### src/rtl/serial_addsub_if.sv
// rtl/serial_addsub_if.sv - operand/result handshake bundle for serial_addsub
interface serial_addsub_if #(
  parameter int WIDTH = 8
);
  logic             in_valid;
  logic             in_ready;
  logic [WIDTH-1:0] a;
  logic [WIDTH-1:0] b;
  logic             sub;
  logic             out_valid;
  logic             out_ready;
  logic [WIDTH-1:0] result;
  logic             cout;
  logic             ovf;
  logic             busy;

  modport master (
    output in_valid, a, b, sub, out_ready,
    input  in_ready, out_valid, result, cout, ovf, busy
  );

  modport slave (
    input  in_valid, a, b, sub, out_ready,
    output in_ready, out_valid, result, cout, ovf, busy
  );
endinterface

### src/rtl/serial_addsub.sv
// rtl/serial_addsub.sv - digit-serial add/sub, DIGIT bits per clock from the LSB up
// Define SERIAL_ADDSUB_SAT_EN to saturate the result on signed overflow.
module serial_addsub #(
  parameter int WIDTH = 8,
  parameter int DIGIT = 1
) (
  input logic            clk,
  input logic            rst,
  serial_addsub_if.slave bus
);
  localparam int NDIG = WIDTH / DIGIT;
  localparam int CW = (NDIG > 1) ? $clog2(NDIG) : 1;
  localparam logic [CW-1:0] LAST = CW'(NDIG - 1);

  generate
    if (WIDTH < 2) begin : g_bad_width
      $error("serial_addsub: WIDTH must be at least 2");
    end
    if (DIGIT < 1) begin : g_bad_digit
      $error("serial_addsub: DIGIT must be at least 1");
    end else if ((WIDTH % DIGIT) != 0) begin : g_bad_ratio
      $error("serial_addsub: WIDTH must be a multiple of DIGIT");
    end
  endgenerate

  typedef enum logic [1:0] {
    S_IDLE,
    S_ADD,
    S_DONE
  } state_t;

  state_t           state;
  logic [WIDTH-1:0] a_reg;
  logic [WIDTH-1:0] b_reg;
  logic [WIDTH-1:0] result_r;
  logic [CW-1:0]    count;
  logic             carry;
  logic             cout_r;
  logic             ovf_r;

  logic [DIGIT:0]   digit_sum;
  logic             carry_msb_in;
  logic             digit_ovf;
  logic [WIDTH-1:0] result_next;

  // On the last digit the low DIGIT bits of a_reg/b_reg hold the operand MSBs,
  // so the carry into the top bit is recovered from the digit sum itself.
  always_comb begin
    digit_sum    = {1'b0, a_reg[DIGIT-1:0]} + {1'b0, b_reg[DIGIT-1:0]}
                 + {{DIGIT{1'b0}}, carry};
    carry_msb_in = digit_sum[DIGIT-1] ^ a_reg[DIGIT-1] ^ b_reg[DIGIT-1];
    digit_ovf    = carry_msb_in ^ digit_sum[DIGIT];
    result_next  = WIDTH'({digit_sum[DIGIT-1:0], result_r} >> DIGIT);
  end

  always_ff @(posedge clk or posedge rst) begin
    if (rst) begin
      state    <= S_IDLE;
      a_reg    <= '0;
      b_reg    <= '0;
      result_r <= '0;
      count    <= '0;
      carry    <= 1'b0;
      cout_r   <= 1'b0;
      ovf_r    <= 1'b0;
    end else begin
      case (state)
        S_IDLE: begin
          if (bus.in_valid) begin
            a_reg    <= bus.a;
            b_reg    <= bus.sub ? ~bus.b : bus.b;
            carry    <= bus.sub;
            count    <= '0;
            result_r <= '0;
            state    <= S_ADD;
          end
        end
        S_ADD: begin
          a_reg    <= a_reg >> DIGIT;
          b_reg    <= b_reg >> DIGIT;
          carry    <= digit_sum[DIGIT];
          count    <= count + CW'(1);
          result_r <= result_next;
          if (count == LAST) begin
            cout_r <= digit_sum[DIGIT];
            ovf_r  <= digit_ovf;
`ifdef SERIAL_ADDSUB_SAT_EN
            // Overflow implies both operands share a sign; that sign picks the rail.
            if (digit_ovf) begin
              result_r <= {a_reg[DIGIT-1], {(WIDTH-1){~a_reg[DIGIT-1]}}};
            end
`endif
            state  <= S_DONE;
          end
        end
        S_DONE: begin
          if (bus.out_ready) begin
            state <= S_IDLE;
          end
        end
        default: state <= S_IDLE;
      endcase
    end
  end

  assign bus.in_ready  = (state == S_IDLE);
  assign bus.busy      = (state == S_ADD);
  assign bus.out_valid = (state == S_DONE);
  assign bus.result    = result_r;
  assign bus.cout      = cout_r;
  assign bus.ovf       = ovf_r;
endmodule

### src/flat_wrapper.sv
// flat-port wrapper written by rule: the top's interface ports become plain ports
module serial_addsub_flat 
#(
  parameter int WIDTH = 8,
  parameter int DIGIT = 1
)
  (clk, rst, bus_in_valid, bus_a, bus_b, bus_sub, bus_out_ready, bus_in_ready, bus_out_valid, bus_result, bus_cout, bus_ovf, bus_busy);
  serial_addsub_if #(.WIDTH(WIDTH)) bus_i ();
  input logic clk;
  input logic rst;
  input wire logic [$bits(bus_i.in_valid)-1:0] bus_in_valid;
  input wire logic [$bits(bus_i.a)-1:0] bus_a;
  input wire logic [$bits(bus_i.b)-1:0] bus_b;
  input wire logic [$bits(bus_i.sub)-1:0] bus_sub;
  input wire logic [$bits(bus_i.out_ready)-1:0] bus_out_ready;
  output wire logic [$bits(bus_i.in_ready)-1:0] bus_in_ready;
  output wire logic [$bits(bus_i.out_valid)-1:0] bus_out_valid;
  output wire logic [$bits(bus_i.result)-1:0] bus_result;
  output wire logic [$bits(bus_i.cout)-1:0] bus_cout;
  output wire logic [$bits(bus_i.ovf)-1:0] bus_ovf;
  output wire logic [$bits(bus_i.busy)-1:0] bus_busy;
  assign bus_i.in_valid = bus_in_valid;
  assign bus_i.a = bus_a;
  assign bus_i.b = bus_b;
  assign bus_i.sub = bus_sub;
  assign bus_i.out_ready = bus_out_ready;
  assign bus_in_ready = bus_i.in_ready;
  assign bus_out_valid = bus_i.out_valid;
  assign bus_result = bus_i.result;
  assign bus_cout = bus_i.cout;
  assign bus_ovf = bus_i.ovf;
  assign bus_busy = bus_i.busy;
  serial_addsub #(.WIDTH(WIDTH), .DIGIT(DIGIT)) u_core (.clk(clk), .rst(rst), .bus(bus_i));
endmodule
### config.mk
export PLATFORM = asap7
export DESIGN_NAME = serial_addsub_flat
export DESIGN_NICKNAME = d
export VERILOG_FILES = /design/src/rtl/serial_addsub_if.sv /design/src/rtl/serial_addsub.sv /design/src/flat_wrapper.sv
export SDC_FILE = /design/constraint.sdc
export NUM_CORES = 1
export LEC_CHECK = 0
export CORE_UTILIZATION = 35
export CORNER = TC
export DETAILED_ROUTE_END_ITERATION = 6
export DONT_BUFFER_PORTS = 1
export SLEW_MARGIN = 10
export SYNTH_ARGS = -nofsm -noshare
export SYNTH_HDL_FRONTEND = slang
export SYNTH_SLANG_ARGS = --single-unit
### constraint.sdc
# times in ps, capacitances in fF
create_clock -name clk -period 540 [get_ports clk]
set_input_delay 0 -clock clk [delete_from_list [all_inputs] [get_ports clk]]
set_output_delay 0 -clock clk [all_outputs]
set_load 0.5 [all_outputs]
=== Word level (Yosys, flattened, before mapping) ===
Cells that the tools add are included.

* Bits in registers: 32
* Input port bits: 21
* Output and inout bits: 13
* Logic and storage cells: 41

* $add $sub $neg: 3
* Equality and inequality tests: 6
* Multiplexer cells: 15
* Bitwise gates (word level): 4
* Reductions and logical operators: 5

{| class="wikitable"
|+ Operators by type and width
! kind !! count
|-
| 8-bit case mux with 2 select lines || 3
|-
| 8-bit 2-to-1 mux || 4
|-
| 8-bit NOT || 1
|-
| 2-bit 2-to-1 mux || 3
|-
| 2-bit case mux with 3 select lines || 1
|-
| 3-bit case mux with 2 select lines || 1
|-
| 2-bit != test, second input constant || 2
|-
| 2-bit AND reduction || 2
|-
| 3-bit by 1-bit adder with 3-bit output, second input constant || 1
|-
| 3-bit equality test, second input constant || 1
|-
| 3-bit 2-to-1 mux || 1
|-
| 3-bit AND reduction || 1
|-
| 1-bit XOR || 3
|-
| 1-bit by 1-bit adder with 2-bit output || 1
|-
| 2-bit by 1-bit adder with 2-bit output || 1
|-
| 2-bit by 1-bit equality test with 1-bit output, second input constant || 1
|-
| 2-bit equality test, second input constant || 1
|-
| 2-bit zero test || 1
|-
| 2-bit by 1-bit != test with 1-bit output, second input constant || 1
|-
| 1-bit case mux with 2 select lines || 1
|-
| 2-bit nonzero test || 1
|-
| 1-bit 2-to-1 mux || 1
|}

=== Logic depth before layout (Yosys ltp) ===
Gate-level depths: netlist of the first run.

* Depth after elaboration: 5
* Depth in mapped cells: 5
* Depth with buffers taken out: 5

=== Worst setup path before layout of the first run ===
OpenSTA, ideal clock, no wires.

* Path kind: reg2reg
* From: register u_core.carry
* To: register u_core.carry
* Setup time: 24.7 ps
* Data arrival time: 195.8 ps
* Path slack: 319.5 ps
* Stages on the path, launching flop included: 6
* Path buffers: 0
* Period minus slack after synthesis: 220.5 ps
* Path through: DFFASRHQNx1 -> INVx1 -> FAx1 -> OR3x1 -> OA211x2 -> AOI21x1

* Cells in the longest elaborated chain, start to end: 2

{| class="wikitable"
|+ Ends and longest elaborated chain
! item !! RTL line !! source
|-
| from (decl) || serial_addsub.sv:37 || <nowiki>logic carry;</nowiki>
|-
| from (signal assigned) || serial_addsub.sv:72 || <nowiki>carry <= bus.sub;</nowiki>
|-
| from (signal assigned) || serial_addsub.sv:81 || <nowiki>carry <= digit_sum[DIGIT];</nowiki>
|-
| 2-bit by 1-bit adder with 2-bit output || serial_addsub.sv:50 || <nowiki>+ {{DIGIT{1'b0}}, carry};</nowiki>
|-
| 1-bit case mux with 2 select lines || serial_addsub.sv:67 || <nowiki>case (state)</nowiki>
|}

No other way between the ends.
A chain may end at the register's enable or synchronous reset.

=== Worst setup path after layout of the first run ===
* From: register u_core.state[1]
* To: register u_core.b_reg[7]

* Cells in the longest elaborated chain, start to end: 3

{| class="wikitable"
|+ Ends and longest elaborated chain
! item !! RTL line !! source
|-
| from (decl) || serial_addsub.sv:32 || <nowiki>state_t state;</nowiki>
|-
| from (signal assigned) || serial_addsub.sv:58 || <nowiki>state <= S_IDLE;</nowiki>
|-
| from (signal assigned) || serial_addsub.sv:75 || <nowiki>state <= S_ADD;</nowiki>
|-
| from (signal assigned) || serial_addsub.sv:93 || <nowiki>state <= S_DONE;</nowiki>
|-
| 2-bit by 1-bit equality test with 1-bit output or 2-bit zero test (tied branches) || serial_addsub.sv:67 ||
|-
| 2-bit nonzero test (no line) or 2-bit != test (tied branches) || -- ||
|-
| 2-bit AND reduction (no line) || -- ||
|-
| to (signal assigned) || serial_addsub.sv:71 || <nowiki>b_reg <= bus.sub ? ~bus.b : bus.b;</nowiki>
|-
| to (signal assigned) || serial_addsub.sv:80 || <nowiki>b_reg <= b_reg >> DIGIT;</nowiki>
|-
| to (decl) || serial_addsub.sv:34 || <nowiki>logic [WIDTH-1:0] b_reg;</nowiki>
|}

Several ways; a longest one is shown, not always the timed one.

==> results of run 1 <==
==> cells by family after synthesis <==
| kind of cell | count (synthesis) |
|---|---|
| flip-flops | 32 |
| XOR/XNOR | 9 |
| other | 1 |
| buffers and inverters | 41 |
| adder cells (fa/ha/maj) | 1 |
| AO/OA/AOI/OAI | 53 |
| AND/OR/NAND/NOR | 22 |
==> path summary, 6_finish.rpt <==
check                                start              end  slack [ps]  cells past startpoint
setup / recovery           u_core.state[1]  u_core.b_reg[7]         199                      3
hold / removal                    bus_b[6]  u_core.b_reg[6]           2                      4
setup reg to reg           u_core.state[1]  u_core.b_reg[7]         199                      3
hold reg to reg            u_core.a_reg[3]  u_core.a_reg[3]          55                      1
max in group asynchronous              rst   u_core.bus.ovf         485                      5
min in group asynchronous              rst  u_core.a_reg[6]          22                      5
==> cell type report <==
cell class                      count  share of cell area
Inverter                           34              0.0534
Clock inverter                      2             0.00534
Sequential cell                    32               0.404
Tap cell                           60              0.0582
Tie cell                           32              0.0466
Clock buffer                        6              0.0189
Timing Repair Buffer               41               0.100
Multi-Input combinational cell     85               0.314
==> metal layers <==
| layer | share of wire | vias up | wire, µm | track usage |
|---|---|---|---|---|
| M7 | 0 | - | 0 | 0 |
| M6 | 0 | 0 | 0 | 0 |
| M5 | 0.046 | 0 | 21 | 0.0230 |
| M4 | 0.079 | 19 | 36 | 0.0225 |
| M3 | 0.48 | 86 | 218 | 0.100 |
| M2 | 0.40 | 939 | 181 | 0.121 |
| M1 | - | 648 | - | - |
==> per-stage QoR <==
| stage | setup slack (ps) | utilization | power [mW] | hold WS [ps] | instance area (µm²) |
|---|---|---|---|---|---|
| floorplan | 320 | - | 0.296 | 9.24 | 25.3 |
| detailed placement | 216 | 0.397 | 0.306 | 10.6 | 26.4 |
| global placement | 222 | 0.397 | 0.304 | 10.0 | 26.4 |
| global route | 184 | 0.452 | 0.380 | 0.167 | 30.0 |
| finish | 199 | 0.452 | 0.365 | 2.33 | 30.0 |
| CTS | 199 | 0.451 | 0.368 | 0.300 | 30.0 |
==> cell usage in the layout (no fill, tap or decap) <==
cell type,count
AND2x2,3
AND3x1,2
AO21x1,10
AO21x2,2
AO32x1,15
AOI21x1,7
BUFx10,1
BUFx2,45
BUFx3,1
DFFASRHQNx1,32
FAx1,1
INVx1,31
INVx2,1
INVx3,1
INVx4,2
INVx5,1
NAND2x1,4
NAND2x2,1
NOR2x1,1
OA211x2,8
OA21x2,7
OAI21x1,3
OAI22x1,1
OR2x2,2
OR3x1,8
OR4x1,1
TIEHIx1,32
XOR2x2,9
==> what timing repair did <==
action / CTS / global route
endpoints found under the setup margin: 0 / 0
hold buffers: 39 / 1
hold endpoints to repair: 52 / 1
==> power by group <==
part	internal [mW]	switching, mW	leakage [nW]
sequential	0.112	0.0277	5.33
clock	0.0188	0.0258	0.827
combinational	0.0960	0.0854	11.8
==> worst max-delay path, stage by stage (launching register included) <==
cell         delay, ps
DFFASRHQNx1        134
OAI21x1            117
AO32x1              63
BUFx2               20
==> impl_metrics.ini, run 1 <==
[final_layout]
layout.nets = 253
syn2layout_area_growth_pct = 25.5
final.fill_count = 347
antennaDiodeCount = 0
drive_gt1_frac = 0.362
seq_area_um2 = 12.1
final_cells = 292
multi_input_area_um2 = 9.43

[setup_path]
path_class = register to register
cp_max_fo = 26
arrival_ps = 391
worstSetupEndpointType = register
cp_data_required_time_ps = 591
crit_path_start_kind = register

[grt]
grt_pass1_wl_um = 736
grt_max_degree = 33
globalRouteOverflowTotal = 0
grt_pass1_vias = 1545
grt_util_all_layers = 0.0541

[power_and_ir_drop]
p_leak_nw = 18.0
p_per_area_mw_per_mm2 = 12200
vdd_drop_max_v = 0.00255

[sta]
timing.final.hold_violations = 0
clock.fmax_mhz = 2940
rsz0062_at_grt = false
setup_viol = 0
period_share = 0.631
slew_viol_final = 0
period_needed_ps = 341
worst_clock_skew_ps = 4.98
final.setup.tns_ps = 0
worst_slew_pin_slew_ps = 197
slew_headroom = 0.385

[clocking]
insertion_delay_ps = 52
cts_root_buf = BUFx2
cts_resized = 0
clockBufferDepth = 2
cts_inserted_buffers = 5
ctsHtreeMaxLevel = 2
clk_pin_slew_ps = 34
post-cts-setup-buffers = 0
cts_sinks = 32
tritoncts = done

[logic_synthesis]
netlist_area_um2 = 23.9
async_flop_share = 1.00
synth_largest_area_cell = DFFASRHQNx1
synth_comb_area_leader = compound AO/OA/AOI/OAI gates
ys_seq_elements = 32
ys_warn_count = 1
yosys_most_used_dff = DFFASRHQNx1
synth.distinct_cells = 28
netlist.area_leader.share = 0.507
ys_seq_area_frac = 0.507
synth.most_common_cell = DFFASRHQNx1
yosys.area_share.simple = 0.0834
synthAdderAreaFrac = 0.00853
synth.area.top_cells = DFFASRHQNx1, AO32x1, XOR2x2, INVx1, OA211x2
avgSynthCellArea_um2 = 0.151
synth-compound-area-share = 0.242
synthTopCellsByCount = DFFASRHQNx1, INVx1, AO32x1, AO21x1, XOR2x2
synthCells = 159
synth_xor_area_frac = 0.0603

[status]
status = finished clean

[place]
gp_congestion = 0.506
dp_hpwl_um = 309
io_buffer_count = 0
placed_cells = 244

[drt]
wl_um = 457
first_pass_iters = 3
drcViolationCount = 0
drt-initial-drc-count = 15
via_count = 1692
ant_nets = 0
viasPerCell = 5.79
wl_per_cell_um = 1.57

[die]
die_w_um = 10.3
die_area_um2 = 105
core_um2 = 66.5
io_pins = 34
fp.dieH_um = 10.3
core.rowCount = 30
floorplan.initialDensity = 0.360

[run]
maxCapViolations = 0

[min_path]
min_path_type = input pin to register
(Power assumes the default switching activity.)
==> run 2, diff against run 1 <==
Clock period 540 ps to 280 ps, I/O delays scaled along.
==> run 2 against run 1 <==
  * Routed wire length up 2.6%
  * Sequential cell count unchanged
  * Highest routed layer unchanged
  * Global-route usage up 0.22 points
  * Register-to-register slack worse by 180 ps
  * Critical path depth up 1
  * Critical endpoint unchanged
  * Maximum frequency up 30%
  * Utilization up 0.86 points
  * Cell count up 2.4%
  * Clock skew up 0.74 ps
  * Die area unchanged
==> impl_metrics.ini, run 2 (synthesis results as in run 1) <==
[drt]
wl_um = 469
drcViolationCount = 0
wl_per_cell_um = 1.57
first_pass_iters = 2
ant_nets = 0
via_count = 1753
wl_m3_um = 229
viasPerCell = 5.86
wl_m4_um = 39
wl_m2_um = 183
drt-initial-drc-count = 47

[clocking]
clockBufferDepth = 2
insertion_delay_ps = 53
cts_resized = 0
tritoncts = done
cts_inserted_buffers = 5
ctsHtreeMaxLevel = 2
cts_sinks = 32
clk_pin_slew_ps = 32
cts_root_buf = BUFx2

[grt]
grt_util_all_layers = 0.0564
grt_max_degree = 22
grt_pass1_wl_um = 768
grt_pass1_vias = 1648
globalRouteOverflowTotal = 0

[setup_path]
arrival_ps = 299
rr_worst_depth = 4
cp_data_required_time_ps = 316
r2r_end = u_core.b_reg[7]
crit_path_start_kind = register
r2r_slack_ps = 17
r2r_start = u_core.state[0]
worstSetupEndpointType = register
path_class = register to register
cp_max_fo = 21

[die]
die_w_um = 10.3
core.rowCount = 30
io_pins = 34
floorplan.initialDensity = 0.360
core_um2 = 66.5
die_area_um2 = 105
fp.dieH_um = 10.3

[final_layout]
drive_gt1_frac = 0.381
syn2layout_area_growth_pct = 27.9
antennaDiodeCount = 0
layout_commonest_cell = BUFx2
layout.nets = 260
final_cell_mix = BUFx2, DFFASRHQNx1, TIEHIx1, INVx1, AO32x1

[power_and_ir_drop]
p_per_area_mw_per_mm2 = 23400
p_leak_nw = 18.8
power_mw = 0.716
vdd_drop_max_v = 0.00465

[sta]
slew_viol_final = 0
period_share = 0.939
whs_ps = 3.39
rsz0062_at_grt = false
clock.fmax_mhz = 3800
setup_viol = 0
period_needed_ps = 263
timing.final.hold_violations = 0
final.setup.tns_ps = 0
slew_headroom = 0.531
worst_slew_pin_slew_ps = 150
worst_clock_skew_ps = 5.72

[min_path]
min_path_type = input pin to register
hold_depth = 4
min_to = u_core.b_reg[6]
min_from = bus_b[6]

[place]
dp_hpwl_um = 315
io_buffer_count = 0
gp_congestion = 0.519

[run]
maxCapViolations = 0

[status]
status = finished clean
==> run 2: power by group <==
part,leakage [nW],internal [mW],switching (mW)
logic,12.6,0.193,0.180
registers,5.33,0.215,0.0416
clock network,0.827,0.0363,0.0503
total,18.8,0.444,0.272
==> run 2: critical path: stages, from the launching register on <==
cell and delay (ps):
DFFASRHQNx1 74, INVx4 25, OAI21x1 75, AO32x1 49
BUFx2 19
==> run 2: worst max-delay path by stage <==
stage                                end  cells past startpoint       startpoint
floorplan                   u_core.carry                      5     u_core.carry
global placement    u_core.bus.result[4]                      3  u_core.state[0]
detailed placement       u_core.a_reg[3]                      4  u_core.state[0]
CTS                      u_core.a_reg[3]                      6  u_core.state[1]
global route             u_core.b_reg[7]                      4  u_core.state[0]
finish                   u_core.b_reg[7]                      4  u_core.state[0]
==> run 2: layout make-up <==
| cell class | instances | area [µm²] |
|---|---|---|
| tap | 60 | 1.75 |
| tie | 32 | 1.40 |
| timing repair buffer | 48 | 3.57 |
| fill | 347 | 35.9 |
| multi-input combinational | 85 | 9.43 |
| sequential | 32 | 12.1 |
| inverter | 34 | 1.60 |
| clock buffer | 6 | 0.569 |
| clock inverter | 2 | 0.160 |
==> run 2: stage by stage <==
stage          cells  area (µm²)   util  worst slack, ps
2_1_floorplan    190        25.3      -             59.5
3_3_place_gp     248        26.8  0.402             41.1
3_5_place_dp     248        26.8  0.402             39.3
4_1_cts          297        30.5  0.458             20.5
5_1_grt          299        30.6  0.461             10.2
6_report         299        30.6  0.461             17.0
==> run 2: repair_timing <==
| item | 4_1_cts | 5_1_grt |
|---|---|---|
| hold endpoints to repair | 43 | 2 |
| setup buffers | 0 | 0 |
| hold buffers | 41 | 2 |
==> run 2: metal layers <==
| metal | vias up | part of all wire | GRT usage |
|---|---|---|---|
| M1 | 662 | - | - |
| M2 | 974 | 0.39 | 0.121 |
| M3 | 97 | 0.49 | 0.110 |
| M4 | 20 | 0.083 | 0.0247 |
| M5 | 0 | 0.036 | 0.0206 |
| M6 | 0 | 0 | 0 |
| M7 | - | 0 | 0 |
==> run 3, diff against run 2 <==
Settings changed: REMOVE_ABC_BUFFERS set to 1.
==> run 3 against run 2 <==
  * Utilization shrank 0.11 points
  * Setup slack gained 2.4 ps
  * Worst hold slack lost 1.1 ps
  * Register-to-register slack gained 2 ps
  * Combinational power shrank 1%
==> impl_metrics.ini, run 3 (synthesis results as in run 1) <==
[final_layout]
drive_gt1_frac = 0.378
final_cell_area_um2 = 30.5
antennaDiodeCount = 0
syn2layout_area_growth_pct = 27.6
fin_util = 0.459
final_cell_mix = BUFx2, DFFASRHQNx1, TIEHIx1, INVx1, AO32x1
layout_commonest_cell = BUFx2
final.fill_count = 382
layout.nets = 259

[clocking]
post-cts-setup-buffers = 0
cts_resized = 0
cts_inserted_buffers = 5
clockBufferDepth = 2
tritoncts = done
insertion_delay_ps = 53
clk_pin_slew_ps = 34
ctsHtreeMaxLevel = 2
cts_root_buf = BUFx2
cts_sinks = 32

[die]
core_um2 = 66.5
floorplan.initialDensity = 0.360
die_w_um = 10.3
io_pins = 34
core.rowCount = 30
die_area_um2 = 105
fp.dieH_um = 10.3

[drt]
drt-initial-drc-count = 64
wl_m2_um = 185
wl_m3_um = 217
via_count = 1762
viasPerCell = 5.91
first_pass_iters = 3
drcViolationCount = 0
ant_nets = 0
wl_um = 461
wl_per_cell_um = 1.55
maxUsedRoutingLayer = M5
wl_m4_um = 42

[power_and_ir_drop]
p_leak_nw = 18.7
vdd_drop_max_v = 0.00436
p_per_area_mw_per_mm2 = 23400

[setup_path]
worstSetupEndpointType = register
cp_max_fo = 10
path_class = register to register
crit_path_start_kind = register
cp_data_required_time_ps = 315
arrival_ps = 296

[run]
maxCapViolations = 0

[sta]
period_share = 0.931
worst_slew_pin_slew_ps = 148
slew_viol_final = 0
period_needed_ps = 261
final.setup.tns_ps = 0
timing.final.hold_violations = 0
worst_clock_skew_ps = 4.46
slew_headroom = 0.537
setup_viol = 0
rsz0062_at_grt = false
clock.fmax_mhz = 3840

[place]
io_buffer_count = 0
place_area_um2 = 26.8
gp_congestion = 0.527
dp_hpwl_um = 309

[grt]
grt_pass1_vias = 1647
grt_max_degree = 33
globalRouteOverflowTotal = 0
grt_pass1_wl_um = 764
grt_util_all_layers = 0.0556

[status]
status = finished clean

[min_path]
min_path_type = input pin to register
-- run 3: cell types whose count changed in the layout (fill, tap and decap cells not counted) --
cell / change
BUFx2: -1
-- run 3: worst paths after layout --
check | from | end | slack, ps | cells after the start
worst max register to register | u_core.state[1] | u_core.a_reg[0] | 19 | 5
min in group asynchronous | rst | u_core.bus.result[2] | 17 | 5
max in group asynchronous | rst | u_core.b_reg[4] | 220 | 5
worst min register to register | u_core.a_reg[1] | u_core.a_reg[1] | 56 | 1
worst min-delay path | bus_sub | u_core.carry | 2 | 4
worst max-delay path | u_core.state[1] | u_core.a_reg[0] | 19 | 5
-- run 3: final cells by class --
type / instances / area (µm²) / share of cell area
Sequential cell: 32 / 12.1 / 0.397
Clock buffer: 6 / 0.569 / 0.0186
Inverter: 34 / 1.60 / 0.0525
Multi-Input combinational cell: 85 / 9.43 / 0.309
Tap cell: 60 / 1.75 / 0.0573
Tie cell: 32 / 1.40 / 0.0458
Clock inverter: 2 / 0.160 / 0.00525
Timing Repair Buffer: 47 / 3.50 / 0.115
-- run 3: where the power goes --
part           switching, mW  internal (mW)  total [mW]
Combinational          0.175          0.193       0.369
Clock                 0.0508         0.0362      0.0871
Sequential            0.0445          0.215       0.260
Total                  0.271          0.445       0.716
-- run 3: timing repair --
action / CTS / global route
setup endpoints to repair: 0 / 0
endpoints found under the hold margin: 60 / 2
hold buffers: 40 / 2
-- run 3: critical path, cell delays in order, from the launching register on --
cell         delay, ps
DFFASRHQNx1        102
INVx2               37
OR3x1               35
OA211x2             35
BUFx2               21
AOI21x1             11
-- run 3: through the flow --
step	setup slack (ps)	hold slack, ps	std cells	power [mW]
2_1_floorplan	0.201	9.24	183	0.550
3_3_place_gp	42.2	10.9	248	0.597
3_5_place_dp	39.2	10.4	248	0.599
4_1_cts	20.5	0.356	296	0.720
5_1_grt	10.7	0.253	298	0.747
6_report	19.4	2.27	298	0.716
-- run 3: routing by layer --
| metal | up-vias | GRT usage |
|---|---|---|
| M7 | - | 0 |
| M6 | 0 | 0 |
| M5 | 0 | 0.0187 |
| M4 | 20 | 0.0221 |
| M3 | 103 | 0.107 |
| M2 | 979 | 0.124 |
| M1 | 660 | - |
